File: config.mk
export PLATFORM = ihp-sg13g2
export DESIGN_NAME = mem_port_ctrl_flat
export DESIGN_NICKNAME = d
export VERILOG_FILES = /design/src/rtl/mem_port_ctrl_if.sv /design/src/rtl/mem_port_ctrl.sv /design/src/flat_wrapper.sv
export SDC_FILE = /design/constraint.sdc
export NUM_CORES = 1
export LEC_CHECK = 0
export BUFFER_PORTS_ARGS = -buffer_cell sg13g2_buf_2
export CELL_PAD_IN_SITES_DETAIL_PLACEMENT = 1
export CELL_PAD_IN_SITES_GLOBAL_PLACEMENT = 1
export CORE_MARGIN = 20
export CORE_UTILIZATION = 30
export CTS_CLUSTER_DIAMETER = 80
export DETAILED_ROUTE_END_ITERATION = 12
export PLACE_DENSITY = 0.69
export SLEW_MARGIN = 20
export SYNTH_ARGS = -nofsm -noshare
export SYNTH_HDL_FRONTEND = slang
export SYNTH_SLANG_ARGS = --single-unit
File: constraint.sdc
create_clock -name clk -period 1.6 [get_ports clk]
set_input_delay 0.08 -clock clk [delete_from_list [all_inputs] [get_ports clk]]
set_output_delay 0.08 -clock clk [all_outputs]
set_load 0.05 [all_outputs]
File: src/rtl/mem_port_ctrl_if.sv
// mem_port_ctrl_if: core-side split-channel memory bus (command, read, write channels)
interface mem_port_ctrl_if #(
  parameter int p_ADDR_BITS = 32,
  parameter int p_DATA_BITS = 32,
  parameter int p_STRB_BITS = p_DATA_BITS/8
);
  logic [p_ADDR_BITS-1:0] mem_addr;
  logic                   mem_cmd;
  logic [1:0]             mem_size;
  logic                   mem_valid;
  logic                   mem_ready;
  logic                   mem_r_valid;
  logic                   mem_r_ready;
  logic [p_DATA_BITS-1:0] mem_r_data;
  logic                   mem_r_resp;
  logic                   mem_w_valid;
  logic                   mem_w_ready;
  logic [p_STRB_BITS-1:0] mem_w_strb;
  logic [p_DATA_BITS-1:0] mem_w_data;
  logic                   mem_w_resp;
  modport master (
    output mem_addr, mem_cmd, mem_size, mem_valid, mem_r_ready, mem_w_valid, mem_w_strb, mem_w_data,
    input  mem_ready, mem_r_valid, mem_r_data, mem_r_resp, mem_w_ready, mem_w_resp
  );
  modport slave (
    input  mem_addr, mem_cmd, mem_size, mem_valid, mem_r_ready, mem_w_valid, mem_w_strb, mem_w_data,
    output mem_ready, mem_r_valid, mem_r_data, mem_r_resp, mem_w_ready, mem_w_resp
  );
endinterface

File: src/rtl/mem_port_ctrl.sv
// mem_port_ctrl: split-channel memory bus to synchronous SRAM port with in-order read response FIFO
module mem_port_ctrl #(
  parameter int p_ADDR_BITS  = 32,
  parameter int p_DATA_BITS  = 32,
  parameter int p_STRB_BITS  = p_DATA_BITS/8,
  parameter int p_RD_LATENCY = 1,
  parameter int p_RESP_DEPTH = 4
) (
  input  logic                   clk,
  input  logic                   rst,
  mem_port_ctrl_if.slave         bus,
  output logic [p_ADDR_BITS-1:0] addr,
  output logic                   rden,
  input  logic [p_DATA_BITS-1:0] rddata,
  output logic                   wren,
  output logic [p_STRB_BITS-1:0] wrstrb,
  output logic [p_DATA_BITS-1:0] wrdata
);
  localparam int OB = $clog2(p_STRB_BITS);
  localparam int PB = $clog2(p_RESP_DEPTH);
  typedef enum logic {IDLE, WDATA} state_t;
  state_t                 state;
  logic [PB:0]            outstanding, fifo_cnt;
  logic [PB-1:0]          rd_ptr, wr_ptr;
  logic [p_DATA_BITS-1:0] fifo_data [p_RESP_DEPTH];
  logic                   fifo_err [p_RESP_DEPTH];
  logic [p_RD_LATENCY-1:0] dl_v, dl_e;
  logic [p_ADDR_BITS-1:0] lat_addr, cmd_addr;
  logic [p_STRB_BITS-1:0] lat_mask, cmd_mask;
  logic [3:0]             nb;
  logic                   lat_err, cmd_err, rd_acc, wr_acc, w_hs, w_err, push, pop;
  assign nb       = 4'd1 << bus.mem_size;
  assign cmd_err  = |(bus.mem_addr[OB-1:0] & OB'(nb - 4'd1)) || int'(nb) > p_STRB_BITS;
  assign cmd_addr = {bus.mem_addr[p_ADDR_BITS-1:OB], {OB{1'b0}}};
  always_comb begin
    cmd_mask = '0;
    for (int i = 0; i < p_STRB_BITS; i++)
      cmd_mask[i] = i >= int'(bus.mem_addr[OB-1:0]) && i < int'(bus.mem_addr[OB-1:0]) + int'(nb);
  end
  assign bus.mem_ready   = rst && state == IDLE && outstanding < (PB+1)'(p_RESP_DEPTH);
  assign rd_acc          = bus.mem_valid && bus.mem_ready && !bus.mem_cmd;
  assign wr_acc          = bus.mem_valid && bus.mem_ready && bus.mem_cmd;
  assign bus.mem_w_ready = wr_acc || state == WDATA;
  assign w_hs            = bus.mem_w_valid && bus.mem_w_ready;
  assign w_err           = state == WDATA ? lat_err : cmd_err;
  assign rden            = rd_acc && !cmd_err;
  assign wren            = w_hs && !w_err;
  assign addr            = !rst ? '0 : state == WDATA ? lat_addr : cmd_addr;
  assign wrstrb          = wren ? bus.mem_w_strb & (state == WDATA ? lat_mask : cmd_mask) : '0;
  assign wrdata          = wren ? bus.mem_w_data : '0;
  assign push            = dl_v[p_RD_LATENCY-1];
  assign bus.mem_r_valid = fifo_cnt != '0;
  assign pop             = bus.mem_r_valid && bus.mem_r_ready;
  assign bus.mem_r_data  = bus.mem_r_valid ? fifo_data[rd_ptr] : '0;
  assign bus.mem_r_resp  = bus.mem_r_valid && fifo_err[rd_ptr];
  always_ff @(posedge clk or negedge rst) begin
    if (!rst) begin
      state          <= IDLE;
      outstanding    <= '0;
      fifo_cnt       <= '0;
      rd_ptr         <= '0;
      wr_ptr         <= '0;
      dl_v           <= '0;
      dl_e           <= '0;
      lat_addr       <= '0;
      lat_mask       <= '0;
      lat_err        <= 1'b0;
      bus.mem_w_resp <= 1'b0;
    end else begin
      state <= state == IDLE ? (wr_acc && !bus.mem_w_valid ? WDATA : IDLE) : (bus.mem_w_valid ? IDLE : WDATA);
      if (wr_acc) begin
        lat_addr <= cmd_addr;
        lat_mask <= cmd_mask;
        lat_err  <= cmd_err;
      end
      bus.mem_w_resp <= w_hs && w_err;
      outstanding    <= outstanding + (PB+1)'(rd_acc) - (PB+1)'(pop);
      fifo_cnt       <= fifo_cnt + (PB+1)'(push) - (PB+1)'(pop);
      rd_ptr         <= rd_ptr + PB'(pop);
      wr_ptr         <= wr_ptr + PB'(push);
      dl_v[0]        <= rd_acc;
      dl_e[0]        <= cmd_err;
      for (int i = 1; i < p_RD_LATENCY; i++) begin
        dl_v[i] <= dl_v[i-1];
        dl_e[i] <= dl_e[i-1];
      end
    end
  end
  // error tokens carry zero data rather than whatever the array drove
  always_ff @(posedge clk) begin
    if (push) begin
      fifo_data[wr_ptr] <= dl_e[p_RD_LATENCY-1] ? '0 : rddata;
      fifo_err[wr_ptr]  <= dl_e[p_RD_LATENCY-1];
    end
  end
endmodule

File: src/flat_wrapper.sv
// flat-port wrapper written by rule: the top's interface ports become plain ports
module mem_port_ctrl_flat 
#(
  parameter int p_ADDR_BITS  = 32,
  parameter int p_DATA_BITS  = 32,
  parameter int p_STRB_BITS  = p_DATA_BITS/8,
  parameter int p_RD_LATENCY = 1,
  parameter int p_RESP_DEPTH = 4
)
  (clk, rst, addr, rden, rddata, wren, wrstrb, wrdata, bus_mem_addr, bus_mem_cmd, bus_mem_size, bus_mem_valid, bus_mem_r_ready, bus_mem_w_valid, bus_mem_w_strb, bus_mem_w_data, bus_mem_ready, bus_mem_r_valid, bus_mem_r_data, bus_mem_r_resp, bus_mem_w_ready, bus_mem_w_resp);
  mem_port_ctrl_if #(.p_ADDR_BITS(p_ADDR_BITS), .p_DATA_BITS(p_DATA_BITS), .p_STRB_BITS(p_STRB_BITS)) bus_i ();
  input  logic clk;
  input  logic rst;
  output logic [p_ADDR_BITS-1:0] addr;
  output logic rden;
  input  logic [p_DATA_BITS-1:0] rddata;
  output logic wren;
  output logic [p_STRB_BITS-1:0] wrstrb;
  output logic [p_DATA_BITS-1:0] wrdata;
  input wire logic [$bits(bus_i.mem_addr)-1:0] bus_mem_addr;
  input wire logic [$bits(bus_i.mem_cmd)-1:0] bus_mem_cmd;
  input wire logic [$bits(bus_i.mem_size)-1:0] bus_mem_size;
  input wire logic [$bits(bus_i.mem_valid)-1:0] bus_mem_valid;
  input wire logic [$bits(bus_i.mem_r_ready)-1:0] bus_mem_r_ready;
  input wire logic [$bits(bus_i.mem_w_valid)-1:0] bus_mem_w_valid;
  input wire logic [$bits(bus_i.mem_w_strb)-1:0] bus_mem_w_strb;
  input wire logic [$bits(bus_i.mem_w_data)-1:0] bus_mem_w_data;
  output wire logic [$bits(bus_i.mem_ready)-1:0] bus_mem_ready;
  output wire logic [$bits(bus_i.mem_r_valid)-1:0] bus_mem_r_valid;
  output wire logic [$bits(bus_i.mem_r_data)-1:0] bus_mem_r_data;
  output wire logic [$bits(bus_i.mem_r_resp)-1:0] bus_mem_r_resp;
  output wire logic [$bits(bus_i.mem_w_ready)-1:0] bus_mem_w_ready;
  output wire logic [$bits(bus_i.mem_w_resp)-1:0] bus_mem_w_resp;
  assign bus_i.mem_addr = bus_mem_addr;
  assign bus_i.mem_cmd = bus_mem_cmd;
  assign bus_i.mem_size = bus_mem_size;
  assign bus_i.mem_valid = bus_mem_valid;
  assign bus_i.mem_r_ready = bus_mem_r_ready;
  assign bus_i.mem_w_valid = bus_mem_w_valid;
  assign bus_i.mem_w_strb = bus_mem_w_strb;
  assign bus_i.mem_w_data = bus_mem_w_data;
  assign bus_mem_ready = bus_i.mem_ready;
  assign bus_mem_r_valid = bus_i.mem_r_valid;
  assign bus_mem_r_data = bus_i.mem_r_data;
  assign bus_mem_r_resp = bus_i.mem_r_resp;
  assign bus_mem_w_ready = bus_i.mem_w_ready;
  assign bus_mem_w_resp = bus_i.mem_w_resp;
  mem_port_ctrl #(.p_ADDR_BITS(p_ADDR_BITS), .p_DATA_BITS(p_DATA_BITS), .p_STRB_BITS(p_STRB_BITS), .p_RD_LATENCY(p_RD_LATENCY), .p_RESP_DEPTH(p_RESP_DEPTH)) u_core (.clk(clk), .rst(rst), .bus(bus_i), .addr(addr), .rden(rden), .rddata(rddata), .wren(wren), .wrstrb(wrstrb), .wrdata(wrdata));
endmodule
== Yosys cells after proc, flatten, opt, wreduce, memory -nomap -nowiden ==
Memory sizes are Yosys's and may differ from the RTL's.
Cells that the tools add are included.
Storage, ports and cells
  bits in registers: 49
  memory bits (writable): 132
  bits of input ports: 108
  output and inout bits: 107
  memories kept: 2
Operators by class
  add/subtract/negate cells: 8
  magnitude comparators: 9
  shifts and indexed selects: 1
  mux-type cells: 13
  bitwise operators: 3
  reductions and logical operators: 23
Memories
  u_core.fifo_data: words 4, bits a word 32, read ports 1, clocked after Yosys merged registers in 0, wr ports 1, RTL line mem_port_ctrl.sv:25  | logic [p_DATA_BITS-1:0] fifo_data [p_RESP_DEPTH];
  u_core.fifo_err: words 4, bits a word 1, read ports 1, clocked after Yosys merged registers in 0, wr ports 1, RTL line mem_port_ctrl.sv:26  | logic fifo_err [p_RESP_DEPTH];
Operators by type and width (count)
  $mux 32: 5
  $lt 3x32->1 const A: 2
  $lt 1x32->1 const A: 1
  $lt 2x32->1 const A: 1
  $logic_and 1x1->1: 15
  $mux 4: 2
  $add 3x1->3: 2
  $mux 1: 6
  $sub 3x1->3: 2
  $add 2x4->5: 1
  $add 2x1->2: 2
  $and 4x4->4: 1
  $ge 1x2->1 const A: 2
  $gt 4x3->1 const B: 1
  $logic_not 1->1: 4
  $shl 1x2->4 const A: 1
  $lt 3x3->1 const B: 1
  $reduce_bool 3->1: 1
  $and 2x2->2: 1
  $ge 2x2->1 const A: 1
  $logic_or 1x1->1: 2
  $reduce_or 2->1: 1
  $sub 2x1->2 const B: 1
  $not 1->1: 1

== Longest topological paths before layout ==
Gate-level depths: netlist of the first run.
  word-level depth: 9
  mapped depth: 8
  depth with buffers taken out: 5

== Least setup slack after synthesis of the first run ==
No wires, ideal clock.
  kind: reg-to-output
  start: register u_core.outstanding[2]
  end: output wrdata[22]
  data arrival time: 1083 ps
  data required time: 1520 ps
  setup slack: 437 ps
  cell stages (with the launch flop): 8
  cell sequence: dfrbpq_1 nor2b_1 nand3_1 buf_2 a221oi_1 buf_4 buf_8 and2_1
On the way
  cells in the longest elaborated chain, start to end: 8
RTL lines
  start: declaration: RTL line mem_port_ctrl.sv:23  | logic [PB:0] outstanding, fifo_cnt;
  start signal: assignment: RTL line mem_port_ctrl.sv:77  | outstanding <= outstanding + (PB+1)'(rd_acc) - (PB+1)'(pop);
  $lt 3x3->1: RTL line mem_port_ctrl.sv:40  | assign bus.mem_ready = rst && state == IDLE && outstanding < (PB+1)'(p_RESP_DEPTH);
  $logic_and 1x1->1: RTL line mem_port_ctrl.sv:40
  $logic_and 1x1->1 (2 in a row): RTL line mem_port_ctrl.sv:42  | assign wr_acc = bus.mem_valid && bus.mem_ready && bus.mem_cmd;
  $logic_or 1x1->1: RTL line mem_port_ctrl.sv:43  | assign bus.mem_w_ready = wr_acc || state == WDATA;
  $logic_and 1x1->1: RTL line mem_port_ctrl.sv:44  | assign w_hs = bus.mem_w_valid && bus.mem_w_ready;
  $logic_and 1x1->1: RTL line mem_port_ctrl.sv:47  | assign wren = w_hs && !w_err;
  via wren: RTL line flat_wrapper.sv:17  | output logic wren;
  $mux 32: RTL line mem_port_ctrl.sv:50  | assign wrdata = wren ? bus.mem_w_data : '0;
  end: declaration: RTL line flat_wrapper.sv:19  | output logic [p_DATA_BITS-1:0] wrdata;
The timed path passes the listed nets, and every way through them passes these cells.

== Worst setup path after layout of the first run ==
  start: register u_core.outstanding[2]
  end: output wrdata[22]
On the way
  cells in the longest elaborated chain, start to end: 8
RTL lines (RTL line)
  $lt 3x3->1: mem_port_ctrl.sv:40
  $logic_and 1x1->1: mem_port_ctrl.sv:40
  $logic_and 1x1->1 (2 in a row): mem_port_ctrl.sv:42
  $logic_or 1x1->1: mem_port_ctrl.sv:43
  $logic_and 1x1->1: mem_port_ctrl.sv:44
  $logic_and 1x1->1: mem_port_ctrl.sv:47
  $mux 32: mem_port_ctrl.sv:50
No other way between the ends.

==> flow_summary.html, run 1 <==
<table>
<tr><th>Metric</th><th>Value</th></tr>
<tr><th colspan="2">Run status</th></tr>
<tr><td>Run status</td><td>finished with violations</td></tr>
<tr><td>Violated checks</td><td>fanout limit</td></tr>
<tr><th colspan="2">Synth</th></tr>
<tr><td>Area share of the leading cell type in the synthesized netlist</td><td>0.554</td></tr>
<tr><td>Library cell occupying the most area in the post-synthesis netlist</td><td>sg13g2_dfrbpq_1</td></tr>
<tr><td>Syn. warnings</td><td>1</td></tr>
<tr><td>Cell area after synthesis</td><td>0.0160 mm^2</td></tr>
<tr><td>Leading post-synthesis cells by cell area</td><td>sg13g2_dfrbpq_1 55%, sg13g2_mux4_1 7.8%, sg13g2_mux2_1 7.8%</td></tr>
<tr><td>Gate Count Post-Synth</td><td>819</td></tr>
<tr><td>Post-synthesis sequential area ratio</td><td>0.554</td></tr>
<tr><td>Register bit total from synthesis</td><td>181</td></tr>
<tr><td>Per-instance average area after synthesis</td><td>19.6 um^2</td></tr>
<tr><td>Number of distinct library cells after synthesis</td><td>29</td></tr>
<tr><th colspan="2">Setup path</th></tr>
<tr><td>Endpoint class of the critical path</td><td>primary output</td></tr>
<tr><td>Capturing point of the worst reg2reg path</td><td>u_core.lat_addr[10]$_DFFE_PN0P_</td></tr>
<tr><td>Startpoint Class</td><td>register</td></tr>
<tr><td>Cell count of the worst reg-to-reg path</td><td>6</td></tr>
<tr><td>Worst r2r src</td><td>u_core.state$_DFF_PN0_</td></tr>
<tr><td>Reg-to-reg slack, setup</td><td>around 0.34 ns</td></tr>
<tr><td>Type of the setup path with the least slack</td><td>reg -&gt; out</td></tr>
<tr><td>Worst endpoint data arrival time</td><td>1.48 ns</td></tr>
<tr><td>Required time of the critical path</td><td>1.52 ns</td></tr>
<tr><td>Crit path max fanout</td><td>8</td></tr>
<tr><th colspan="2">Final layout</th></tr>
<tr><td>Ratio of cells with drive above 1 in the final layout</td><td>0.227</td></tr>
<tr><td>Total area of multi-input combinational cells</td><td>between 0.006 and 0.007 mm^2</td></tr>
<tr><td>Filler instances</td><td>3510</td></tr>
<tr><td>Number of antenna repair diodes</td><td>0</td></tr>
<tr><td>Nets@finish</td><td>1428</td></tr>
<tr><td>Sequential cell area</td><td>0.00887 mm^2</td></tr>
<tr><td>Area growth from synthesis to layout</td><td>38.5%</td></tr>
<tr><th colspan="2">Hold path</th></tr>
<tr><td>Hold-critical path depth</td><td>3</td></tr>
<tr><td>Launch instance of the worst min-delay path</td><td>bus_mem_size[0]</td></tr>
<tr><td>Tightest Hold Check Type</td><td>in -&gt; reg</td></tr>
<tr><td>Capture endpoint of the worst hold path</td><td>u_core.dl_e$_DFF_PN0_</td></tr>
<tr><th colspan="2">Route</th></tr>
<tr><td>Post-Route WL</td><td>38100 um</td></tr>
<tr><td>Metal4 wire length</td><td>302 um</td></tr>
<tr><td>Average detailed-routed wire length per instance</td><td>28.7 um</td></tr>
<tr><td>Overall via count from detail_route</td><td>slightly above 7k</td></tr>
<tr><td>Count of routing violations after the opening detailed-route iteration</td><td>220</td></tr>
<tr><td>DRC viols</td><td>0</td></tr>
<tr><td>Metal3 wire len</td><td>17300 um</td></tr>
<tr><td>Total routed wire length on the Metal2 layer</td><td>20500 um</td></tr>
<tr><td>Detailed-routing iteration count for the pre-antenna-repair pass</td><td>4</td></tr>
<tr><td>Via density</td><td>5.38</td></tr>
<tr><td>Number of antenna-violating nets in the routed design</td><td>0</td></tr>
<tr><th colspan="2">Global routing</th></tr>
<tr><td>Total global routing track utilization</td><td>0.0671</td></tr>
<tr><td>Antenna violations before repair</td><td>0</td></tr>
<tr><td>Maximum number of pins on one net before global-route repair</td><td>17</td></tr>
<tr><td>Vias in the first global route</td><td>8141</td></tr>
<tr><td>GRT Residual Overflow</td><td>0</td></tr>
<tr><td>Wire length of the first global-routing pass</td><td>57400 um</td></tr>
<tr><th colspan="2">STA</th></tr>
<tr><td>Count of final setup violators</td><td>0</td></tr>
<tr><td>Clock Skews</td><td>0.00509 ns</td></tr>
<tr><td>Slew headroom</td><td>0.867</td></tr>
<tr><td>Final Hold Violating Endpoints</td><td>0</td></tr>
<tr><td>Tightest Pin Transition</td><td>roughly 0.33 ns</td></tr>
<tr><td>Number of pins with negative max-slew slack in the final report</td><td>0</td></tr>
<tr><td>Final total negative setup slack</td><td>0 ns</td></tr>
<tr><td>Max-fanout violation count</td><td>1</td></tr>
<tr><td>Setup repair after global routing missed its margin</td><td>true</td></tr>
<tr><td>Max Clock Freq</td><td>642 MHz</td></tr>
<tr><td>Post-route minimum period</td><td>roughly 1.6 ns</td></tr>
<tr><td>Part of the cycle the worst path needs</td><td>0.974</td></tr>
<tr><td>Worst hold-check slack</td><td>0.0283 ns</td></tr>
<tr><th colspan="2">Clocking</th></tr>
<tr><td>Num Clock Sinks</td><td>181</td></tr>
<tr><td>CTS root buffer</td><td>sg13g2_buf_8</td></tr>
<tr><td>Clk pin slew, worst setup/hold paths</td><td>0.03 ns</td></tr>
<tr><td>Latest clock arrival within the worst-skew pair</td><td>0.37 ns</td></tr>
<tr><td>CTS buffer count</td><td>49</td></tr>
<tr><td>Clock tree from TritonCTS</td><td>done</td></tr>
<tr><td>Number of levels in the clock H-tree</td><td>5</td></tr>
<tr><td>Max Root-Sink Buffers</td><td>3</td></tr>
<tr><th colspan="2">Pwr</th></tr>
<tr><td>Sum of internal, switching and leakage power</td><td>19.1 mW</td></tr>
<tr><td>Pleak</td><td>1950 nW</td></tr>
<tr><td>Power density relative to cell area</td><td>between 800 and 900 mW/mm^2</td></tr>
<tr><td>Peak supply drop</td><td>approximately 23000 uV</td></tr>
<tr><th colspan="2">Floorplanning</th></tr>
<tr><td>Horizontal extent of the die</td><td>approximately 270 um</td></tr>
<tr><td>Die Area</td><td>between 0.07 and 0.08 mm^2</td></tr>
<tr><td>Effective utilization at floorplan</td><td>0.306</td></tr>
<tr><td>Core area</td><td>0.0524 mm^2</td></tr>
<tr><td>Vertical die dimension</td><td>~270 um</td></tr>
<tr><td>Number of well taps</td><td>0</td></tr>
<tr><td>Count of pins on the block boundary</td><td>215</td></tr>
<tr><td>Std cell rows</td><td>60</td></tr>
<tr><th colspan="2">Place</th></tr>
<tr><td>RePlAce Congestion</td><td>0.589</td></tr>
<tr><td>Half-perimeter wire length of the detailed placement result</td><td>28900 um</td></tr>
<tr><td>Number of buffer cells added on primary ports</td><td>between 200 and 250</td></tr>
<tr><th colspan="2">Run</th></tr>
<tr><td>Maximum capacitance violations</td><td>0</td></tr>
</table>
-- critical path: stages, from the launching register on --
cell and delay [ns]:
sg13g2_dfrbpq_2 0.19, sg13g2_nor2b_2 0.07, sg13g2_nand3_1 0.12, sg13g2_a221oi_1 0.19, sg13g2_buf_4 0.17, sg13g2_buf_1 0.11, sg13g2_and2_1 0.12, sg13g2_buf_4 0.14
-- cells by family (layout without fill, tap and decap cells) --
group,Yosys count,after routing,synth area share
muxes,102,102,0.157
AOI/OAI and AO/OA,149,149,0.0865
and+or+nand+nor,298,298,0.154
xor gates and xnor gates,9,9,0.00816
DFF,181,181,0.554
buffers and inverters,78,456,0.0399
other,2,134,0.000906
-- synthesized netlist by cell type --
| master | n |
|---|---|
| sg13g2_mux2_1 | 69 |
| sg13g2_nor2b_2 | 1 |
| sg13g2_buf_2 | 9 |
| sg13g2_xnor2_1 | 7 |
| sg13g2_inv_1 | 9 |
| sg13g2_a21oi_1 | 6 |
| sg13g2_or2_1 | 2 |
| sg13g2_a21o_1 | 2 |
| sg13g2_nor2_1 | 5 |
| sg13g2_buf_8 | 4 |
| sg13g2_mux4_1 | 33 |
| sg13g2_buf_1 | 55 |
| sg13g2_a221oi_1 | 4 |
| sg13g2_and2_1 | 95 |
| sg13g2_o21ai_1 | 134 |
| sg13g2_and4_1 | 2 |
| sg13g2_nand2b_1 | 35 |
| sg13g2_or3_1 | 1 |
| sg13g2_tielo | 1 |
| sg13g2_tiehi | 1 |
| sg13g2_a22oi_1 | 3 |
| sg13g2_nor3_1 | 4 |
| sg13g2_nand2_1 | 140 |
| sg13g2_and3_1 | 4 |
| sg13g2_xor2_1 | 2 |
| sg13g2_nor2b_1 | 4 |
| sg13g2_nand3_1 | 5 |
| sg13g2_buf_4 | 1 |
| sg13g2_dfrbpq_1 | 181 |
-- per-stage QoR --
stage                     instances   util  setup slack [ns]  cell area [um^2]
after floorplan                 951      -             0.437             17000
after global placement         1194  0.365             0.253             19100
after detailed placement       1194  0.365             0.194             19100
after CTS                      1324  0.419           0.00856             21900
after global routing           1329  0.424           -0.0487             22200
final                          1329  0.424            0.0424             22200
-- cells in the final DEF (no fill, tap or decap), types with 47 or more instances in the layout --
master	n
sg13g2_and2_1	95
sg13g2_o21ai_1	134
sg13g2_mux2_1	69
sg13g2_dfrbpq_1	177
sg13g2_tiehi	132
sg13g2_buf_2	206
sg13g2_buf_8	47
sg13g2_nand2_1	140
sg13g2_buf_1	73
sg13g2_dlygate4sd3_1	69
-- timing repair --
action / in CTS / in global routing
gates resized for setup: 27 / 37
setup buffers: 1 / 5
hold buffers: 69 / 0
cloned: 0 / 0
hold endpoints to repair: 166 / 0
setup endpoints to repair: 75 / 50
pin swaps: 2 / 5
-- final cells by class --
cell class / count / share of cell area
sequential: 181 / 0.400
multi-input combinational: 558 / 0.293
timing repair buffer: 387 / 0.190
clock buffer: 49 / 0.0678
tie: 134 / 0.0438
clock inverter: 11 / 0.00270
inverter: 9 / 0.00229
-- metal layers --
metal	GRT usage	part of all wire	up-vias
Metal2	0.159	0.54	3268
Metal5	0	0	-
Metal1	-	-	3842
Metal3	0.113	0.45	37
Metal4	0.00112	0.0079	0
-- how the worst max path moves through the flow --
| stage | startpoint | endpoint | slack (ns) | depth (start not counted) |
|---|---|---|---|---|
| 2_1_floorplan | u_core.outstanding[2]$_DFF_PN0_ | wrdata[22] | 0.44 | 7 |
| 3_3_place_gp | u_core.state$_DFF_PN0_ | wrstrb[2] | 0.25 | 7 |
| 3_5_place_dp | u_core.state$_DFF_PN0_ | wrstrb[2] | 0.19 | 7 |
| 4_1_cts | u_core.state$_DFF_PN0_ | addr[16] | 0.009 | 6 |
| 5_1_grt | u_core.outstanding[2]$_DFF_PN0_ | wrdata[22] | -0.05 | 7 |
| 6_report | u_core.outstanding[2]$_DFF_PN0_ | wrdata[22] | 0.04 | 7 |
-- report_power, final --
group          internal, mW  switching, mW
sequential             8.91          0.748
clock                  2.99           1.49
combinational          2.40           2.51
-- sequential cells by signal (all words and copies together) (netlist names) --
register / cells
u_core.wr_ptr: 2
u_core.lat_err: 1
u_core.bus.mem_w_resp: 1
u_core.outstanding: 3
u_core.lat_addr: 30
u_core.fifo_cnt: 3
u_core.dl_e: 1
u_core.state: 1
u_core.fifo_data: 128
u_core.rd_ptr: 2
u_core.fifo_err: 4
u_core.lat_mask: 4
u_core.dl_v: 1
Note: power is estimated with default switching activity, not from simulation.
==> inputs of run 2 (changes only) <==
==> constraint.sdc (replaced) <==
create_clock -name clk -period 1.6 [get_ports clk]
set_input_delay 0.32 -clock clk [delete_from_list [all_inputs] [get_ports clk]]
set_output_delay 0.32 -clock clk [all_outputs]
set_load 0.05 [all_outputs]
==> run 2 against run 1 <==
Against the previous run: register-to-register slack worse by 0.18 ns; combinational power increased by 6.5%; routed wire length decreased by 2.1%; largest cell class unchanged; sequential power is essentially flat; largest power group unchanged; the flow finishes with violations (fanout limit, setup timing); highest routed layer unchanged.
==> flow_summary.html, run 2 (synthesized netlist as in run 1, its figures left out) <==
<table>
<tr><th>Metric</th><th>Value</th></tr>
<tr><th colspan="2">STA</th></tr>
<tr><td>Max-fanout violation count</td><td>1 (unchanged)</td></tr>
<tr><td>Tightest Pin Transition</td><td>0.459 ns (was 0.332 ns)</td></tr>
<tr><td>Final Hold Violating Endpoints</td><td>0 (unchanged)</td></tr>
<tr><td>PnR worst setup slack</td><td>-0.161 ns (was 0.0424 ns)</td></tr>
<tr><td>Number of pins with negative max-slew slack in the final report</td><td>0 (unchanged)</td></tr>
<tr><td>Clock Skews</td><td>0.00863 ns (was 0.00509 ns)</td></tr>
<tr><td>Part of the cycle the worst path needs</td><td>1.10 (was 0.974)</td></tr>
<tr><td>Setup repair after global routing missed its margin</td><td>true (unchanged)</td></tr>
<tr><td>Count of final setup violators</td><td>37 (was 0)</td></tr>
<tr><td>Max Clock Freq</td><td>568 MHz (was 642 MHz)</td></tr>
<tr><td>Post-route minimum period</td><td>1.76 ns (was 1.56 ns)</td></tr>
<tr><td>Slew headroom</td><td>0.817 (was 0.867)</td></tr>
<tr><th colspan="2">Final layout</th></tr>
<tr><td>Filler instances</td><td>3530 (was 3510)</td></tr>
<tr><td>Most common library cell in the layout ignoring fill and taps</td><td>sg13g2_dfrbpq_1 (was sg13g2_buf_2)</td></tr>
<tr><td>Register with the most flip-flops</td><td>u_core.fifo_data (unchanged)</td></tr>
<tr><td>Cell area after layout</td><td>0.0218 mm^2 (was 0.0222 mm^2)</td></tr>
<tr><td>Most used cells in the layout excluding fill and tap cells</td><td>174 x sg13g2_dfrbpq_1, 163 x sg13g2_buf_2, 139 x sg13g2_nand2_1, 134 x sg13g2_o21ai_1, 132 x sg13g2_tiehi (was 206 x sg13g2_buf_2, 177 x sg13g2_dfrbpq_1, 140 x sg13g2_nand2_1, 134 x sg13g2_o21ai_1, 132 x sg13g2_tiehi)</td></tr>
<tr><td>Largest registers in the final layout</td><td>u_core.fifo_data: 128 flops, u_core.lat_addr: 30 flops (unchanged)</td></tr>
<tr><td>Count of placed standard cells in the final layout, fillers left out</td><td>1269 (was 1329)</td></tr>
<tr><td>Flip-flop count of the largest register after layout</td><td>128 (unchanged)</td></tr>
<tr><td>Area growth from synthesis to layout</td><td>36.4% (was 38.5%)</td></tr>
<tr><td>Number of antenna repair diodes</td><td>0 (unchanged)</td></tr>
<tr><td>Ratio of cells with drive above 1 in the final layout</td><td>0.256 (was 0.227)</td></tr>
<tr><td>Nets@finish</td><td>1368 (was 1428)</td></tr>
<tr><th colspan="2">Setup path</th></tr>
<tr><td>Largest delay contributor family on the critical path</td><td>buffers and inverters (unchanged)</td></tr>
<tr><td>Maximum single-stage delay on the critical path</td><td>0.20 ns (was 0.19 ns)</td></tr>
<tr><td>Cell count of the worst reg-to-reg path</td><td>7 (was 6)</td></tr>
<tr><td>Type of the setup path with the least slack</td><td>reg -&gt; out (unchanged)</td></tr>
<tr><td>Cell at the slowest stage of the critical path</td><td>sg13g2_dfrbpq_2 (unchanged)</td></tr>
<tr><td>Crit path max fanout</td><td>5 (was 8)</td></tr>
<tr><td>Worst endpoint data arrival time</td><td>1.44 ns (was 1.48 ns)</td></tr>
<tr><td>Endpoint class of the critical path</td><td>primary output (unchanged)</td></tr>
<tr><td>Crit path cell chain</td><td>nor2b_2 &gt; nand3_1 &gt; a221oi_1 &gt; buf_2 &gt; buf_2 &gt; and3_1 &gt; buf_4 (was nor2b_2 &gt; nand3_1 &gt; a221oi_1 &gt; buf_4 &gt; buf_1 &gt; and2_1 &gt; buf_4)</td></tr>
<tr><td>Number of buffers and inverters on the critical path</td><td>3 (unchanged)</td></tr>
<tr><td>Startpoint Class</td><td>register (unchanged)</td></tr>
<tr><td>Worst r2r src</td><td>u_core.outstanding[2]$_DFF_PN0_ (was u_core.state$_DFF_PN0_)</td></tr>
<tr><td>Reg-to-reg slack, setup</td><td>0.16 ns (was 0.34 ns)</td></tr>
<tr><td>Required time of the critical path</td><td>1.28 ns (was 1.52 ns)</td></tr>
<tr><td>Most repeated library cell on the critical path</td><td>sg13g2_buf_2 (was sg13g2_buf_4)</td></tr>
<tr><td>Capturing point of the worst reg2reg path</td><td>u_core.lat_addr[20]$_DFFE_PN0P_ (was u_core.lat_addr[10]$_DFFE_PN0P_)</td></tr>
<tr><th colspan="2">Floorplanning</th></tr>
<tr><td>Std cell rows</td><td>60 (unchanged)</td></tr>
<tr><td>Effective utilization at floorplan</td><td>0.306 (unchanged)</td></tr>
<tr><td>Number of well taps</td><td>0 (unchanged)</td></tr>
<tr><td>Count of pins on the block boundary</td><td>215 (unchanged)</td></tr>
<tr><td>Core area</td><td>0.0524 mm^2 (unchanged)</td></tr>
<tr><td>Die Area</td><td>0.0735 mm^2 (unchanged)</td></tr>
<tr><td>Vertical die dimension</td><td>271 um (unchanged)</td></tr>
<tr><td>Horizontal extent of the die</td><td>271 um (unchanged)</td></tr>
<tr><th colspan="2">Route</th></tr>
<tr><td>Metal3 wire len</td><td>17100 um (was 17300 um)</td></tr>
<tr><td>Via density</td><td>5.41 (was 5.38)</td></tr>
<tr><td>Detailed-routing iteration count for the pre-antenna-repair pass</td><td>4 (unchanged)</td></tr>
<tr><td>Post-Route WL</td><td>37300 um (was 38100 um)</td></tr>
<tr><td>DRC viols</td><td>0 (unchanged)</td></tr>
<tr><td>Metal4 wire length</td><td>200 um (was 302 um)</td></tr>
<tr><td>Average detailed-routed wire length per instance</td><td>29.4 um (was 28.7 um)</td></tr>
<tr><td>Count of routing violations after the opening detailed-route iteration</td><td>209 (was 220)</td></tr>
<tr><td>Total routed wire length on the Metal2 layer</td><td>20000 um (was 20500 um)</td></tr>
<tr><td>Overall via count from detail_route</td><td>6867 (was 7147)</td></tr>
<tr><td>Number of antenna-violating nets in the routed design</td><td>0 (unchanged)</td></tr>
<tr><th colspan="2">Clocking</th></tr>
<tr><td>Latest clock arrival within the worst-skew pair</td><td>0.37 ns (about the same)</td></tr>
<tr><td>CTS root buffer</td><td>sg13g2_buf_8 (unchanged)</td></tr>
<tr><td>Number of levels in the clock H-tree</td><td>5 (unchanged)</td></tr>
<tr><td>Max Root-Sink Buffers</td><td>3 (unchanged)</td></tr>
<tr><td>Clk pin slew, worst setup/hold paths</td><td>0.03 ns (about the same)</td></tr>
<tr><td># hold bufs at CTS</td><td>0 (was 69)</td></tr>
<tr><td>Num Clock Sinks</td><td>181 (unchanged)</td></tr>
<tr><td>CTS buffer count</td><td>49 (unchanged)</td></tr>
<tr><td>Clock tree from TritonCTS</td><td>done (unchanged)</td></tr>
<tr><th colspan="2">Run</th></tr>
<tr><td>Maximum capacitance violations</td><td>0 (unchanged)</td></tr>
<tr><th colspan="2">Hold path</th></tr>
<tr><td>Launch instance of the worst min-delay path</td><td>bus_mem_w_valid (was bus_mem_size[0])</td></tr>
<tr><td>Hold-critical path depth</td><td>2 (was 3)</td></tr>
<tr><td>Tightest Hold Check Type</td><td>in -&gt; reg (unchanged)</td></tr>
<tr><td>Capture endpoint of the worst hold path</td><td>u_core.state$_DFF_PN0_ (was u_core.dl_e$_DFF_PN0_)</td></tr>
<tr><th colspan="2">Global routing</th></tr>
<tr><td>Antenna violations before repair</td><td>0 (unchanged)</td></tr>
<tr><td>Wire length of the first global-routing pass</td><td>55900 um (was 57400 um)</td></tr>
<tr><td>Total global routing track utilization</td><td>0.0660 (was 0.0671)</td></tr>
<tr><td>Vias in the first global route</td><td>7823 (was 8141)</td></tr>
<tr><td>Maximum number of pins on one net before global-route repair</td><td>17 (unchanged)</td></tr>
<tr><td>GRT Residual Overflow</td><td>0 (unchanged)</td></tr>
<tr><th colspan="2">Place</th></tr>
<tr><td>RePlAce Congestion</td><td>0.582 (was 0.589)</td></tr>
<tr><td>Number of buffer cells added on primary ports</td><td>212 (unchanged)</td></tr>
<tr><td>Placed cell count</td><td>1203 (was 1194)</td></tr>
<tr><td>Placement Cell Area</td><td>0.0193 mm^2 (was 0.0191 mm^2)</td></tr>
<tr><td>Half-perimeter wire length of the detailed placement result</td><td>28800 um (was 28900 um)</td></tr>
<tr><th colspan="2">Pwr</th></tr>
<tr><td>Power density relative to cell area</td><td>886 mW/mm^2 (was 859 mW/mm^2)</td></tr>
<tr><td>Pleak</td><td>1970 nW (was 1950 nW)</td></tr>
<tr><td>Peak supply drop</td><td>20200 uV (was 22700 uV)</td></tr>
<tr><th colspan="2">Run status</th></tr>
<tr><td>Run status</td><td>finished with violations (unchanged)</td></tr>
<tr><td>Violated checks</td><td>fanout limit, setup timing (was fanout limit)</td></tr>
</table>
-- run 2: metrics by stage --
step           power, mW   util  hold WS, ns  setup TNS (ns)  worst slack [ns]
6_report            19.4  0.417       0.0838           -4.86            -0.161
2_1_floorplan       13.1      -        0.262         -0.0660          -0.00734
3_5_place_dp        14.7  0.369        0.278           -4.35            -0.139
5_1_grt             20.3  0.417       0.0539           -9.49            -0.281
3_3_place_gp        14.5  0.369        0.270           -2.31           -0.0624
4_1_cts             19.4  0.414       0.0618           -5.40            -0.169
-- run 2: worst max-delay path by stage --
stage	startpoint	end	slack (ns)	cells past startpoint
after floorplan	rst	wrdata[22]	-0.007	8
after global placement	bus_mem_valid	wrdata[16]	-0.06	9
after detailed placement	rst	addr[20]	-0.14	7
after CTS	u_core.outstanding[2]$_DFF_PN0_	wrdata[12]	-0.17	8
after global routing	u_core.outstanding[2]$_DFF_PN0_	wrdata[16]	-0.28	8
final	u_core.outstanding[2]$_DFF_PN0_	wrstrb[3]	-0.16	7
-- run 2: power by group --
| part | internal, mW | switching (mW) | total [mW] |
|---|---|---|---|
| logic | 2.69 | 2.54 | 5.23 |
| clock network | 2.99 | 1.49 | 4.48 |
| registers | 8.91 | 0.744 | 9.66 |
| total | 14.6 | 4.77 | 19.4 |
-- run 2: cell type report --
type / instances / area, um^2 / share of cell area
flip-flops and latches: 181 / 8880 / 0.406
multi-input cells: 558 / 6520 / 0.299
repair buffers: 327 / 3860 / 0.177
clock buffers: 49 / 1500 / 0.0688
tie cells: 134 / 973 / 0.0445
clock inverters: 11 / 59.9 / 0.00274
inverters: 9 / 50.8 / 0.00233
-- run 2: what timing repair did --
item,in CTS,in global routing
gates cloned,0,0
endpoints found under the setup margin,102,90
pin swaps,32,7
resized for setup,107,43
setup buffers,6,0
-- run 2: per-layer routing --
| metal | track usage | part of all wire |
|---|---|---|
| Metal2 | 0.157 | 0.54 |
| Metal3 | 0.111 | 0.46 |
| Metal4 | 0 | 0.0054 |
| Metal5 | 0 | 0 |
==> inputs of run 3 (changes only) <==
--- a/config.mk
+++ b/config.mk
@@ -12,6 +12,7 @@
 export CORE_UTILIZATION = 30
 export CTS_CLUSTER_DIAMETER = 80
 export DETAILED_ROUTE_END_ITERATION = 12
+export MAX_ROUTING_LAYER = Metal4
 export PLACE_DENSITY = 0.69
 export SLEW_MARGIN = 20
 export SYNTH_ARGS = -nofsm -noshare
==> run 3 against run 2 <==
Against the previous run: the run still ends with fanout limit, setup timing unresolved; first-iteration DRC count down 8.1%; via count down 0.29%; sequential share of layout area down 0.21 points; power up 0.64%; sequential power about the same; critical path type unchanged.
==> flow_summary.html, run 3 (synthesized netlist as in run 1, its figures left out) <==
<table>
<tr><th>Metric</th><th>Value</th></tr>
<tr><th colspan="2">Final layout</th></tr>
<tr><td>Total area of multi-input combinational cells</td><td>0.00652 mm^2 (unchanged)</td></tr>
<tr><td>Most used cells in the layout excluding fill and tap cells</td><td>174 x sg13g2_dfrbpq_1, 161 x sg13g2_buf_2, 139 x sg13g2_nand2_1, 134 x sg13g2_o21ai_1, 132 x sg13g2_tiehi (was 174 x sg13g2_dfrbpq_1, 163 x sg13g2_buf_2, 139 x sg13g2_nand2_1, 134 x sg13g2_o21ai_1, 132 x sg13g2_tiehi)</td></tr>
<tr><td>Sequential cell area</td><td>0.00888 mm^2 (unchanged)</td></tr>
<tr><td>Cell area after layout</td><td>0.0220 mm^2 (was 0.0218 mm^2)</td></tr>
<tr><td>Largest registers in the final layout</td><td>u_core.fifo_data: 128 flops, u_core.lat_addr: 30 flops (unchanged)</td></tr>
<tr><td>Flip-flop count of the largest register after layout</td><td>128 (unchanged)</td></tr>
<tr><td>Register with the most flip-flops</td><td>u_core.fifo_data (unchanged)</td></tr>
<tr><td>Most common library cell in the layout ignoring fill and taps</td><td>sg13g2_dfrbpq_1 (unchanged)</td></tr>
<tr><td>Nets@finish</td><td>1368 (unchanged)</td></tr>
<tr><td>Area growth from synthesis to layout</td><td>37.1% (was 36.4%)</td></tr>
<tr><td>Number of antenna repair diodes</td><td>0 (unchanged)</td></tr>
<tr><td>Count of placed standard cells in the final layout, fillers left out</td><td>1269 (unchanged)</td></tr>
<tr><td>Ratio of cells with drive above 1 in the final layout</td><td>0.257 (was 0.256)</td></tr>
<tr><td>Filler instances</td><td>3521 (was 3530)</td></tr>
<tr><th colspan="2">Run</th></tr>
<tr><td>Maximum capacitance violations</td><td>0 (unchanged)</td></tr>
<tr><th colspan="2">Clocking</th></tr>
<tr><td>Latest clock arrival within the worst-skew pair</td><td>0.37 ns (about the same)</td></tr>
<tr><td>Clk pin slew, worst setup/hold paths</td><td>0.03 ns (about the same)</td></tr>
<tr><td>Number of levels in the clock H-tree</td><td>5 (unchanged)</td></tr>
<tr><td>Num Clock Sinks</td><td>181 (unchanged)</td></tr>
<tr><td>Max Root-Sink Buffers</td><td>3 (unchanged)</td></tr>
<tr><td>CTS root buffer</td><td>sg13g2_buf_8 (unchanged)</td></tr>
<tr><td>CTS buffer count</td><td>49 (unchanged)</td></tr>
<tr><td>Clock tree from TritonCTS</td><td>done (unchanged)</td></tr>
<tr><th colspan="2">Setup path</th></tr>
<tr><td>Endpoint class of the critical path</td><td>primary output (unchanged)</td></tr>
<tr><td>Required time of the critical path</td><td>1.28 ns (about the same)</td></tr>
<tr><td>Reg-to-reg slack, setup</td><td>0.17 ns (was 0.16 ns)</td></tr>
<tr><td>Crit path max fanout</td><td>8 (was 5)</td></tr>
<tr><td>Startpoint Class</td><td>register (unchanged)</td></tr>
<tr><td>Type of the setup path with the least slack</td><td>reg -&gt; out (unchanged)</td></tr>
<tr><td>Worst endpoint data arrival time</td><td>1.45 ns (was 1.44 ns)</td></tr>
<tr><th colspan="2">Route</th></tr>
<tr><td>Number of antenna-violating nets in the routed design</td><td>0 (unchanged)</td></tr>
<tr><td>DRC viols</td><td>0 (unchanged)</td></tr>
<tr><td>Average detailed-routed wire length per instance</td><td>29.5 um (was 29.4 um)</td></tr>
<tr><td>Detailed-routing iteration count for the pre-antenna-repair pass</td><td>4 (unchanged)</td></tr>
<tr><td>Post-Route WL</td><td>37400 um (was 37300 um)</td></tr>
<tr><td>Overall via count from detail_route</td><td>6847 (was 6867)</td></tr>
<tr><td>Count of routing violations after the opening detailed-route iteration</td><td>192 (was 209)</td></tr>
<tr><td>Via density</td><td>5.40 (was 5.41)</td></tr>
<tr><th colspan="2">STA</th></tr>
<tr><td>Count of final setup violators</td><td>37 (unchanged)</td></tr>
<tr><td>Clock Skews</td><td>0.00625 ns (was 0.00863 ns)</td></tr>
<tr><td>Max Clock Freq</td><td>566 MHz (was 568 MHz)</td></tr>
<tr><td>Setup repair after global routing missed its margin</td><td>true (unchanged)</td></tr>
<tr><td>Post-route minimum period</td><td>1.77 ns (was 1.76 ns)</td></tr>
<tr><td>Part of the cycle the worst path needs</td><td>1.11 (was 1.10)</td></tr>
<tr><td>Tightest Pin Transition</td><td>0.475 ns (was 0.459 ns)</td></tr>
<tr><td>Slew headroom</td><td>0.811 (was 0.817)</td></tr>
<tr><td>Final Hold Violating Endpoints</td><td>0 (unchanged)</td></tr>
<tr><td>Max-fanout violation count</td><td>1 (unchanged)</td></tr>
<tr><td>Number of pins with negative max-slew slack in the final report</td><td>0 (unchanged)</td></tr>
<tr><td>PnR worst setup slack</td><td>-0.168 ns (was -0.161 ns)</td></tr>
<tr><th colspan="2">Pwr</th></tr>
<tr><td>Peak supply drop</td><td>20300 uV (was 20200 uV)</td></tr>
<tr><td>Power density relative to cell area</td><td>887 mW/mm^2 (was 886 mW/mm^2)</td></tr>
<tr><td>Pleak</td><td>1970 nW (about the same)</td></tr>
<tr><th colspan="2">Global routing</th></tr>
<tr><td>Total global routing track utilization</td><td>0.0912 (was 0.0660)</td></tr>
<tr><td>Vias in the first global route</td><td>7905 (was 7823)</td></tr>
<tr><td>Antenna violations before repair</td><td>0 (unchanged)</td></tr>
<tr><td>Maximum number of pins on one net before global-route repair</td><td>17 (unchanged)</td></tr>
<tr><td>GRT Residual Overflow</td><td>0 (unchanged)</td></tr>
<tr><td>Wire length of the first global-routing pass</td><td>56000 um (was 55900 um)</td></tr>
<tr><th colspan="2">Floorplanning</th></tr>
<tr><td>Std cell rows</td><td>60 (unchanged)</td></tr>
<tr><td>Core area</td><td>0.0524 mm^2 (unchanged)</td></tr>
<tr><td>Count of pins on the block boundary</td><td>215 (unchanged)</td></tr>
<tr><td>Die Area</td><td>0.0735 mm^2 (unchanged)</td></tr>
<tr><td>Number of well taps</td><td>0 (unchanged)</td></tr>
<tr><td>Vertical die dimension</td><td>271 um (unchanged)</td></tr>
<tr><td>Effective utilization at floorplan</td><td>0.306 (unchanged)</td></tr>
<tr><td>Horizontal extent of the die</td><td>271 um (unchanged)</td></tr>
<tr><th colspan="2">Run status</th></tr>
<tr><td>Run status</td><td>finished with violations (unchanged)</td></tr>
<tr><td>Violated checks</td><td>fanout limit, setup timing (unchanged)</td></tr>
<tr><th colspan="2">Place</th></tr>
<tr><td>Placement Cell Area</td><td>0.0193 mm^2 (unchanged)</td></tr>
<tr><td>RePlAce Congestion</td><td>0.731 (was 0.582)</td></tr>
<tr><td>Number of buffer cells added on primary ports</td><td>212 (unchanged)</td></tr>
<tr><td>Placed cell count</td><td>1203 (unchanged)</td></tr>
<tr><td>Half-perimeter wire length of the detailed placement result</td><td>28800 um (unchanged)</td></tr>
<tr><th colspan="2">Hold path</th></tr>
<tr><td>Tightest Hold Check Type</td><td>in -&gt; reg (unchanged)</td></tr>
</table>
## run 3: repair_timing
item	CTS	global route
setup buffers	6	0
pin swaps	32	7
gates resized for setup	107	52
hold buffers	0	0
setup endpoints to repair	102	90
hold endpoints to repair	0	0
## run 3: layout make-up
type,count,area share
tie,134,0.0443
sequential,181,0.404
inverter,9,0.00231
timing repair buffer,327,0.181
clock inverter,11,0.00273
clock buffer,49,0.0685
multi-input combinational,558,0.297
## run 3: metrics by stage
| step | setup slack (ns) | util | TNS [ns] | power, mW | hold slack [ns] |
|---|---|---|---|---|---|
| 2_1_floorplan | -0.00734 | - | -0.0660 | 13.1 | 0.262 |
| 3_3_place_gp | -0.0624 | 0.369 | -2.31 | 14.5 | 0.270 |
| 3_5_place_dp | -0.139 | 0.369 | -4.35 | 14.7 | 0.278 |
| 4_1_cts | -0.169 | 0.414 | -5.40 | 19.4 | 0.0618 |
| 5_1_grt | -0.283 | 0.419 | -9.57 | 20.4 | 0.0534 |
| 6_report | -0.168 | 0.419 | -4.97 | 19.5 | 0.0855 |
## run 3: final timing paths
check	from	endpoint	cells past startpoint
max	u_core.outstanding[2]$_DFF_PN0_	wrdata[30]	8
max reg2reg	u_core.outstanding[2]$_DFF_PN0_	u_core.lat_addr[20]$_DFFE_PN0P_	7
min reg2reg	u_core.fifo_data[3][1]$_DFFE_PP_	u_core.fifo_data[3][1]$_DFFE_PP_	2
max in group asynchronous	rst	u_core.fifo_cnt[1]$_DFF_PN0_	5
min in group asynchronous	rst	u_core.lat_addr[30]$_DFFE_PN0P_	2
min	bus_mem_w_valid	u_core.state$_DFF_PN0_	2
## run 3: worst max-delay path, cell delays in order, from the launching register on
cell,delay [ns]
sg13g2_dfrbpq_2,0.20
sg13g2_nor2b_2,0.06
sg13g2_nand3_1,0.13
sg13g2_a221oi_1,0.18
sg13g2_buf_2,0.14
sg13g2_buf_8,0.09
sg13g2_buf_1,0.08
sg13g2_and2_1,0.11
sg13g2_buf_8,0.10
## run 3: metal layers
metal	wire length, um	share of wire	up-vias	track usage
Metal3	17100	0.46	27	0.112
Metal4	115	0.0031	0	0
Metal5	0	0	-	-
Metal1	-	-	3730	-
Metal2	20200	0.54	3090	0.157
## run 3: where the power goes
part	total [mW]	switching, mW	internal [mW]
clock	4.48	1.49	2.99
sequential	9.66	0.745	8.91
combinational	5.35	2.56	2.79
total	19.5	4.79	14.7
